`config.mk`:
```
export PLATFORM = ihp-sg13g2
export DESIGN_NAME = pipeline_ctrl
export DESIGN_NICKNAME = d
export VERILOG_FILES = /design/src/rtl/pipeline_ctrl.sv
export SDC_FILE = /design/constraint.sdc
export NUM_CORES = 1
export LEC_CHECK = 0
export BUFFER_PORTS_ARGS = -buffer_cell sg13g2_buf_2
export CORE_MARGIN = 22
export CORE_UTILIZATION = 50
export CTS_BUF_LIST = sg13g2_buf_4 sg13g2_buf_8
export DETAILED_ROUTE_END_ITERATION = 10
export GPL_ROUTABILITY_DRIVEN = 0
export PLACE_DENSITY = 0.85
export SKIP_LAST_GASP = 1
export SLEW_MARGIN = 20
export SYNTH_ARGS = -nofsm -noshare
export SYNTH_HDL_FRONTEND = slang
export SYNTH_SLANG_ARGS = --single-unit
```
`constraint.sdc`:
```
create_clock -name clk -period 4.2 [get_ports clk]
set_input_delay 0.21 -clock clk [delete_from_list [all_inputs] [get_ports clk]]
set_output_delay 0.21 -clock clk [all_outputs]
set_load 0.02 [all_outputs]
```
`src/rtl/pipeline_ctrl.sv`:
```
// Stall/flush sequencer for the 5-stage pipeline: resolves memory waits, mul/div
// occupancy of EX, branch redirects, load-use hazards and fetch waits.
module pipeline_ctrl #(
    parameter int MD_LATENCY = 4,
    parameter int CNT_W      = 4
) (
    input  logic        clk,
    input  logic        rst,
    input  logic [4:0]  id_rs1,
    input  logic [4:0]  id_rs2,
    input  logic        id_uses_rs1,
    input  logic        id_uses_rs2,
    input  logic [4:0]  ex_rd,
    input  logic        ex_mem_read,
    input  logic        ex_branch_taken,
    input  logic        ex_md_start,
    input  logic        imem_ready,
    input  logic        mem_dmem_req,
    input  logic        mem_dmem_ready,
    output logic        pc_stall,
    output logic        if_id_stall,
    output logic        if_id_flush,
    output logic        id_ex_stall,
    output logic        id_ex_flush,
    output logic        ex_mem_stall,
    output logic        ex_mem_flush,
    output logic        mem_wb_stall,
    output logic        mem_wb_flush,
    output logic        pc_redirect,
    output logic        md_busy,
    output logic        md_done,
    output logic [31:0] stall_count
);

    typedef enum logic {
        RUN     = 1'b0,
        MD_WAIT = 1'b1
    } state_t;

    state_t             state;
    state_t             next_state;
    logic [CNT_W-1:0]   cnt;
    logic [CNT_W-1:0]   cnt_next;
    logic               dmem_wait;
    logic               md_hold;
    logic               load_use;

    assign dmem_wait = mem_dmem_req & ~mem_dmem_ready;
    assign md_hold   = ((state == RUN) & ex_md_start) | ((state == MD_WAIT) & (cnt != '0));
    assign load_use  = ex_mem_read & (ex_rd != 5'd0) &
                       ((id_uses_rs1 & (id_rs1 == ex_rd)) | (id_uses_rs2 & (id_rs2 == ex_rd)));
    assign md_busy   = (state == MD_WAIT);

    always_ff @(posedge clk) begin
        if (rst) begin
            state       <= RUN;
            cnt         <= '0;
            stall_count <= 32'd0;
        end else begin
            state <= next_state;
            cnt   <= cnt_next;
            if (pc_stall) begin
                stall_count <= stall_count + 32'd1;
            end
        end
    end

    always_comb begin
        next_state   = state;
        cnt_next     = cnt;
        md_done      = 1'b0;
        pc_stall     = 1'b0;
        if_id_stall  = 1'b0;
        if_id_flush  = 1'b0;
        id_ex_stall  = 1'b0;
        id_ex_flush  = 1'b0;
        ex_mem_stall = 1'b0;
        ex_mem_flush = 1'b0;
        mem_wb_stall = 1'b0;
        mem_wb_flush = 1'b0;
        pc_redirect  = 1'b0;

        // A memory wait holds the op in RUN so it is re-presented; once in MD_WAIT
        // the counter keeps running and done is held until MEM releases.
        case (state)
            RUN: begin
                if (ex_md_start && !dmem_wait) begin
                    next_state = MD_WAIT;
                    cnt_next   = CNT_W'(MD_LATENCY - 2);
                end
            end
            MD_WAIT: begin
                if (cnt != '0) begin
                    cnt_next = cnt - CNT_W'(1);
                end else begin
                    md_done = 1'b1;
                    if (!dmem_wait) begin
                        next_state = RUN;
                    end
                end
            end
            default: next_state = RUN;
        endcase

        if (rst) begin
            md_done      = 1'b0;
            if_id_flush  = 1'b1;
            id_ex_flush  = 1'b1;
            ex_mem_flush = 1'b1;
            mem_wb_flush = 1'b1;
        end else if (dmem_wait) begin
            pc_stall     = 1'b1;
            if_id_stall  = 1'b1;
            id_ex_stall  = 1'b1;
            ex_mem_stall = 1'b1;
            mem_wb_flush = 1'b1;
        end else if (md_hold) begin
            pc_stall     = 1'b1;
            if_id_stall  = 1'b1;
            id_ex_stall  = 1'b1;
            ex_mem_flush = 1'b1;
        end else if (ex_branch_taken) begin
            pc_redirect  = 1'b1;
            if_id_flush  = 1'b1;
            id_ex_flush  = 1'b1;
        end else if (load_use) begin
            pc_stall     = 1'b1;
            if_id_stall  = 1'b1;
            id_ex_flush  = 1'b1;
        end else if (!imem_ready) begin
            pc_stall     = 1'b1;
            if_id_flush  = 1'b1;
        end
    end

endmodule

```
==> run_results.csv, run 1 <==
group,metric,value,unit
run_status,status,"finished clean",
timing,worstMarginPinSlew,0.2792,ns
clock_tree,ctsHoldBuffers,0,
yosys,synth_cell_types,32,
yosys,synth_top_area_cell,"dfrbpq_1",
job,drv_cap,0,
placed_design,dp.final_hpwl,6992,um
placed_design,dpl_cell_area,0.005006,sq mm
grt,grt_start_max_net_pins,9,
setup_path,path_cells,"or4_1 > a221oi_1 > o21ai_1 > and4_2 > nor2_2 > buf_1 > buf_1 > buf_1 > buf_1 > buf_1 > or3_1 > a21oi_1",
floorplanning,tap_cells,0,
grt,grt_pass1_vias,2183,
setup_path,critPathMaxStageDelay,0.26,ns
timing,maxSlewHeadroom,0.8887,
timing,worst_clock_skew,0.003911,ns
yosys,synth-seq-area-share,0.4387,
grt,grtUsageTotal,0.06678,
grt,grt_antenna_before_repair,0,
yosys,synth_seq_cells,37,
timing,slew_viol_final,0,
routing,wl_metal4,176,um
worst_hold_path,hold-path-cell-count,4,
setup_path,regToRegStartpoint,"cnt[0]",
clock_tree,h-tree-depth,3,
timing,period_share,0.5006,
finish,fin_nets,414,
routing,drt_wl_total,8664,um
clock_tree,cts_resized,0,
finish,fin_util,0.6533,
timing,hold_violations,0,
floorplanning,core_area,0.007887,sq mm
worst_hold_path,holdCritPathClass,"input pin to flip-flop",
yosys,synth_area,0.004131,sq mm
setup_path,cp_slowest_cell,"or4_1",
routing,initialDrtViolationCount,119,
power_and_ir_drop,ir_drop,1.161,mV
setup_path,reg2reg_depth,12,
routing,first_pass_iters,4,
finish,final_area,0.005153,sq mm
finish,area_growth,24.73,%
yosys,synth_common_cells,"dfrbpq_1 (37), o21ai_1 (37), a21oi_1 (34)",
floorplanning,fp.dieH,134.9,um
routing,dr_wl_metal3,3999,um
worst_hold_path,hp-start,"rst",
timing,max_freq,475.6,MHz
setup_path,critPathRequiredTime,4.30,ns
yosys,postSynthAreaPerCell,15.13,sq um
clock_tree,cts_tree,"built",
routing,routedWlPerCell,22.22,um
grt,grt.overflow.total,0,
floorplanning,dieWidth,134.9,um
routing,drt-metal2-wl,4488,um
setup_path,criticalPathCategory,"flip-flop to flip-flop",
clock_tree,clock_latency,0.22,ns
power_and_ir_drop,power_density,137.8,mW/mm^2
timing,fin_crit,2.102,ns
setup_path,path_delay_family,"buffers and inverters",
setup_path,cp_common_cell,"buf_1",
routing,num_vias,2244,
timing,setup-violations-final,0,
timing,drv_fanout,0,
placed_design,port_buffers,67,
yosys,synth.area.top_cells,"dfrbpq_1 (44%), o21ai_1 (8.1%), or3_1 (7.7%)",
finish,drive_gt1_frac,0.2051,
routing,drc_errors,0,
timing,rsz0062_at_grt,"false",
power_and_ir_drop,p_leak,0.1898,uW
worst_hold_path,hold_end,"md_busy",
floorplanning,io_pins,69,
finish,antenna-diode-count,0,
clock_tree,clk_pin_slew,0.04,ns
floorplanning,die_area,0.01820,sq mm
yosys,synth_top_cell_area_share,0.4387,
setup_path,crit_arrival,2.20,ns
setup_path,critPathMaxFanout,8,
setup_path,cp-end-kind,"flip-flop",
clock_tree,clock-sinks,37,
yosys,synth_ff_type,"dfrbpq_1",
yosys,synth_cells,273,
timing,fin_ws,2.098,ns
floorplanning,start_util,0.5238,
clock_tree,cts-root-buf,"buf_4",
power_and_ir_drop,p_total,710.3,uW
setup_path,r2r_end,"stall_count[26]",
grt,grt_pass1_wl,13330,um
setup_path,cp_num_buf_inv,5,
floorplanning,rows,23,
routing,postRouteAntennaNets,0,
placed_design,place_worst_setup_slack,2.143,ns
setup_path,cp-start-kind,"flip-flop",
setup_path,r2r_slack,2.10,ns
clock_tree,max-clock-path-buffers,2,
clock_tree,cts_setup_buffers,0,
clock_tree,cts_buffers,9,
timing,tns,0,ns
routing,via_per_inst,5.754,
yosys,ys.warnings.count,1,
[registers in the layout, indices dropped and copies added, names as in the netlist]
signal,count
stall_count,32
md_busy,1
cnt,4
[cell usage in the layout, fill, tap and decap left out, types with 2 or more instances in the layout]
master    instances
and4_1            2
or3_1            25
dfrbpq_1         37
a21oi_1          34
tiehi            37
nor4_1            4
buf_1            18
and3_1            3
or2_1             7
nor2_1           13
nand4_1          12
inv_1            16
nand2_1           9
buf_2            67
and2_1            6
xor2_1            9
xnor2_1           4
buf_4             9
or4_1             3
nor2b_1           2
nand2b_1          3
o21ai_1          37
a21o_1            5
nor3_1            3
nand3b_1          3
a22oi_1           3
nand3_1          13
[per-stage QoR]
stage	std cells	hold WS, ns
2_1_floorplan	309	0.2639
4_1_cts	390	0.1976
6_report	390	0.2139
3_5_place_dp	378	0.2978
3_3_place_gp	378	0.2844
5_1_grt	390	0.1979
[power breakdown]
part / total (uW) / switching, uW / internal [uW]
combinational: 60.5 / 35.6 / 24.8
sequential: 485 / 3.37 / 481
clock: 165 / 84.3 / 80.7
[cell type report]
class	count	area (sq um)
Clock buffer	9	130.6
Clock inverter	3	16.33
Fill cell	429	2734
Inverter	13	70.76
Multi-Input combinational cell	205	2108
Sequential cell	37	1813
Tie cell	38	275.8
Timing Repair Buffer	85	738.5
[kinds of logic after synthesis]
| family | count (synthesis) | synth area share |
|---|---|---|
| buffers and inverters | 29 | 0.04743 |
| flip-flops | 37 | 0.4387 |
| other | 2 | 0.003513 |
| AND/OR/NAND/NOR | 112 | 0.2820 |
| AO/OA/AOI/OAI | 80 | 0.1827 |
| XOR/XNOR | 13 | 0.04568 |
[worst max path at each step]
stage / start / to / slack, ns / cells past startpoint
6_report: cnt[0] / stall_count[26] / 2.10 / 12
5_1_grt: cnt[0] / stall_count[26] / 1.92 / 12
4_1_cts: cnt[0] / stall_count[26] / 2.13 / 12
3_5_place_dp: cnt[0] / stall_count[31] / 2.14 / 12
3_3_place_gp: cnt[0] / stall_count[31] / 2.23 / 12
2_1_floorplan: cnt[0] / stall_count[12] / 2.86 / 8
[metal layers]
layer | vias up | global-route usage | share of wire
Metal5 | - | 0 | 0
Metal1 | 1208 | - | -
Metal3 | 41 | 0.1056 | 0.46
Metal2 | 995 | 0.1694 | 0.52
Metal4 | 0 | 0 | 0.020
[worst register-to-register path: stages, from the launching register on]
cell      delay [ns]
dfrbpq_1        0.21
or4_1           0.26
a221oi_1        0.22
o21ai_1         0.08
and4_2          0.14
nor2_2          0.09
buf_1           0.17
buf_1           0.15
buf_1           0.14
buf_1           0.16
buf_1           0.18
or3_1           0.12
a21oi_1         0.05
(Power assumes the default switching activity.)
==> run 2, diff against run 1 <==
--- a/config.mk
+++ b/config.mk
@@ -11,7 +11,7 @@
 export CTS_BUF_LIST = sg13g2_buf_4 sg13g2_buf_8
 export DETAILED_ROUTE_END_ITERATION = 10
 export GPL_ROUTABILITY_DRIVEN = 0
-export PLACE_DENSITY = 0.85
+export PLACE_DENSITY = 0.88
 export SKIP_LAST_GASP = 1
 export SLEW_MARGIN = 20
 export SYNTH_ARGS = -nofsm -noshare
==> constraint.sdc (replaced) <==
create_clock -name clk -period 1.7 [get_ports clk]
set_input_delay 0.085 -clock clk [delete_from_list [all_inputs] [get_ports clk]]
set_output_delay 0.085 -clock clk [all_outputs]
set_load 0.02 [all_outputs]
==> run 2 against run 1 <==
Net effect: sequential share of layout area down 0.73 points; global-route usage down 0.11 points; worst setup slack worse by 2.0 ns; core utilization up 1.4 points; non-clock buffer count up 9; flip-flop and latch count unchanged; combinational power rose to 2.5 times the previous value; critical path type unchanged; largest cell class unchanged; largest power group unchanged; highest routed layer unchanged.
==> run_results.csv, run 2 (synthesized netlist as in run 1, its figures left out) <==
group,metric,value,unit
clock_tree,clock-sinks,37,
grt,grt_pass1_vias,2215,
grt,grt_antenna_before_repair,0,
floorplanning,core_area,0.007887,sq mm
routing,routedWlPerCell,21.48,um
timing,rsz0062_at_grt,"false",
grt,grt.overflow.total,0,
setup_path,crit_arrival,1.67,ns
setup_path,reg2reg_depth,8,
worst_hold_path,holdCritPathClass,"input pin to flip-flop",
power_and_ir_drop,p_int,1453,uW
routing,initialDrtViolationCount,94,
timing,worst_clock_skew,0.004807,ns
setup_path,regToRegStartpoint,"cnt[0]",
timing,drv_fanout,0,
finish,fin_nets,423,
clock_tree,cts_tree,"built",
timing,setup-violations-final,0,
routing,postRouteAntennaNets,0,
power_and_ir_drop,p_leak,0.1888,uW
clock_tree,ctsHoldBuffers,0,
worst_hold_path,hold_end,"md_busy",
grt,grtUsageTotal,0.06570,
finish,final_common_cell,"buf_2",
floorplanning,io_pins,69,
setup_path,cp_slowest_cell,"or4_1",
floorplanning,fp.dieH,134.9,um
timing,fin_ws,0.1259,ns
timing,worstMarginPinSlew,0.2267,ns
power_and_ir_drop,switchingPower,298.0,uW
setup_path,r2r_end,"stall_count[9]",
floorplanning,die_area,0.01820,sq mm
setup_path,critPathMaxStageDelay,0.26,ns
job,drv_cap,0,
routing,drt_wl_total,8572,um
power_and_ir_drop,power_frac_seq,0.684,
floorplanning,tap_cells,0,
timing,maxSlewHeadroom,0.9096,
setup_path,r2r_slack,0.13,ns
timing,period_share,0.9259,
clock_tree,clock_latency,0.22,ns
setup_path,path_cells,"or4_1 > a221oi_1 > o21ai_1 > and4_2 > o21ai_1 > buf_2 > o21ai_1 > a21oi_1",
clock_tree,cts-root-buf,"buf_4",
power_and_ir_drop,ir_drop,6.389,mV
worst_hold_path,hp-start,"rst",
placed_design,dp.final_hpwl,7005,um
routing,num_vias,2284,
placed_design,port_buffers,67,
grt,grt_pass1_wl,13230,um
timing,max_freq,635.3,MHz
grt,grt_start_max_net_pins,9,
finish,drive_gt1_frac,0.2130,
run_status,status,"finished clean",
timing,hold_violations,0,
setup_path,critPathRequiredTime,1.80,ns
placed_design,place_worst_setup_slack,0.1090,ns
setup_path,criticalPathCategory,"flip-flop to flip-flop",
clock_tree,cts_buffers,9,
power_and_ir_drop,power_density,332.8,mW/mm^2
setup_path,cp-start-kind,"flip-flop",
clock_tree,h-tree-depth,3,
routing,drc_errors,0,
setup_path,critPathMaxFanout,7,
timing,tns,0,ns
routing,via_per_inst,5.724,
power_and_ir_drop,clockPowerShare,0.229,
finish,largest_reg_flops,32,
power_and_ir_drop,pwr-share-comb,0.087,
setup_path,cp_common_cell,"o21ai_1",
finish,regMostFlops,"stall_count",
finish,antenna-diode-count,0,
power_and_ir_drop,switching_share,0.1702,
setup_path,cp-end-kind,"flip-flop",
floorplanning,rows,23,
finish,final_cell_mix,"buf_2 (69), o21ai_1 (37), dfrbpq_1 (37), tiehi (37), a21oi_1 (34)",
floorplanning,start_util,0.5238,
finish,area_growth,27.36,%
timing,fin_crit,1.574,ns
clock_tree,clk_pin_slew,0.04,ns
floorplanning,dieWidth,134.9,um
clock_tree,max-clock-path-buffers,2,
routing,first_pass_iters,4,
worst_hold_path,hold-path-cell-count,4,
timing,slew_viol_final,0,
## run 2: cell types whose count changed in the layout (fill, tap and decap cells not counted), sizes merged
cell / change
buf: +9
## run 2: timing repair
| item | in CTS | in global routing |
|---|---|---|
| setup buffers | 0 | 5 |
| gates resized for setup | 0 | 2 |
| setup endpoints to repair | 0 | 10 |
## run 2: worst max-delay path by stage
stage          slack [ns]    from         endpoint
2_1_floorplan        0.36  cnt[0]  stall_count[12]
3_3_place_gp         0.19  cnt[0]  stall_count[31]
3_5_place_dp         0.11  cnt[0]  stall_count[30]
4_1_cts               0.1  cnt[0]  stall_count[30]
5_1_grt              0.02  cnt[0]   stall_count[9]
6_report             0.13  cnt[0]   stall_count[9]
## run 2: per-layer routing
layer	up-vias	track usage	routed length, um
Metal2	990	0.1694	4526
Metal5	-	0	0
Metal3	70	0.1019	3742
Metal4	0	0	303
Metal1	1224	-	-
## run 2: power by group through the flow
stage	Combinational (uW)	Clock (uW)	Sequential (uW)
after floorplan	84.6	0	1220
after global placement	145	0	1210
after detailed placement	149	0	1210
after CTS	150	409	1200
after global routing	170	443	1200
final	153	401	1200
## run 2: area by class of cell
cell class              instances  area, sq um
inverters                      13        70.76
clock inverters                 3        16.33
clock buffers                   9        130.6
multi-input cells             205         2108
tie cells                      38        275.8
fillers                       404         2625
repair buffers                 94        847.3
flip-flops and latches         37         1813
## run 2: critical path, delay by kind of cell (launching register included)
| kind | cells | cell delay [ns] |
|---|---|---|
| compound gates | 5 | 0.68 |
| simple gates | 2 | 0.40 |
| flops | 1 | 0.21 |
| buf+inv | 1 | 0.17 |
## run 2: stage by stage
| step | std cells | hold WS, ns | utilization | area [sq um] | power [uW] |
|---|---|---|---|---|---|
| 6_report | 399 | 0.1396 | 0.6671 | 5262 | 1751 |
| 5_1_grt | 399 | 0.1457 | 0.6671 | 5262 | 1810 |
| 2_1_floorplan | 309 | 0.2639 | - | 4393 | 1300 |
| 4_1_cts | 394 | 0.1294 | 0.6616 | 5218 | 1755 |
| 3_5_place_dp | 382 | 0.2900 | 0.6430 | 5071 | 1361 |
| 3_3_place_gp | 382 | 0.2835 | 0.6430 | 5071 | 1356 |
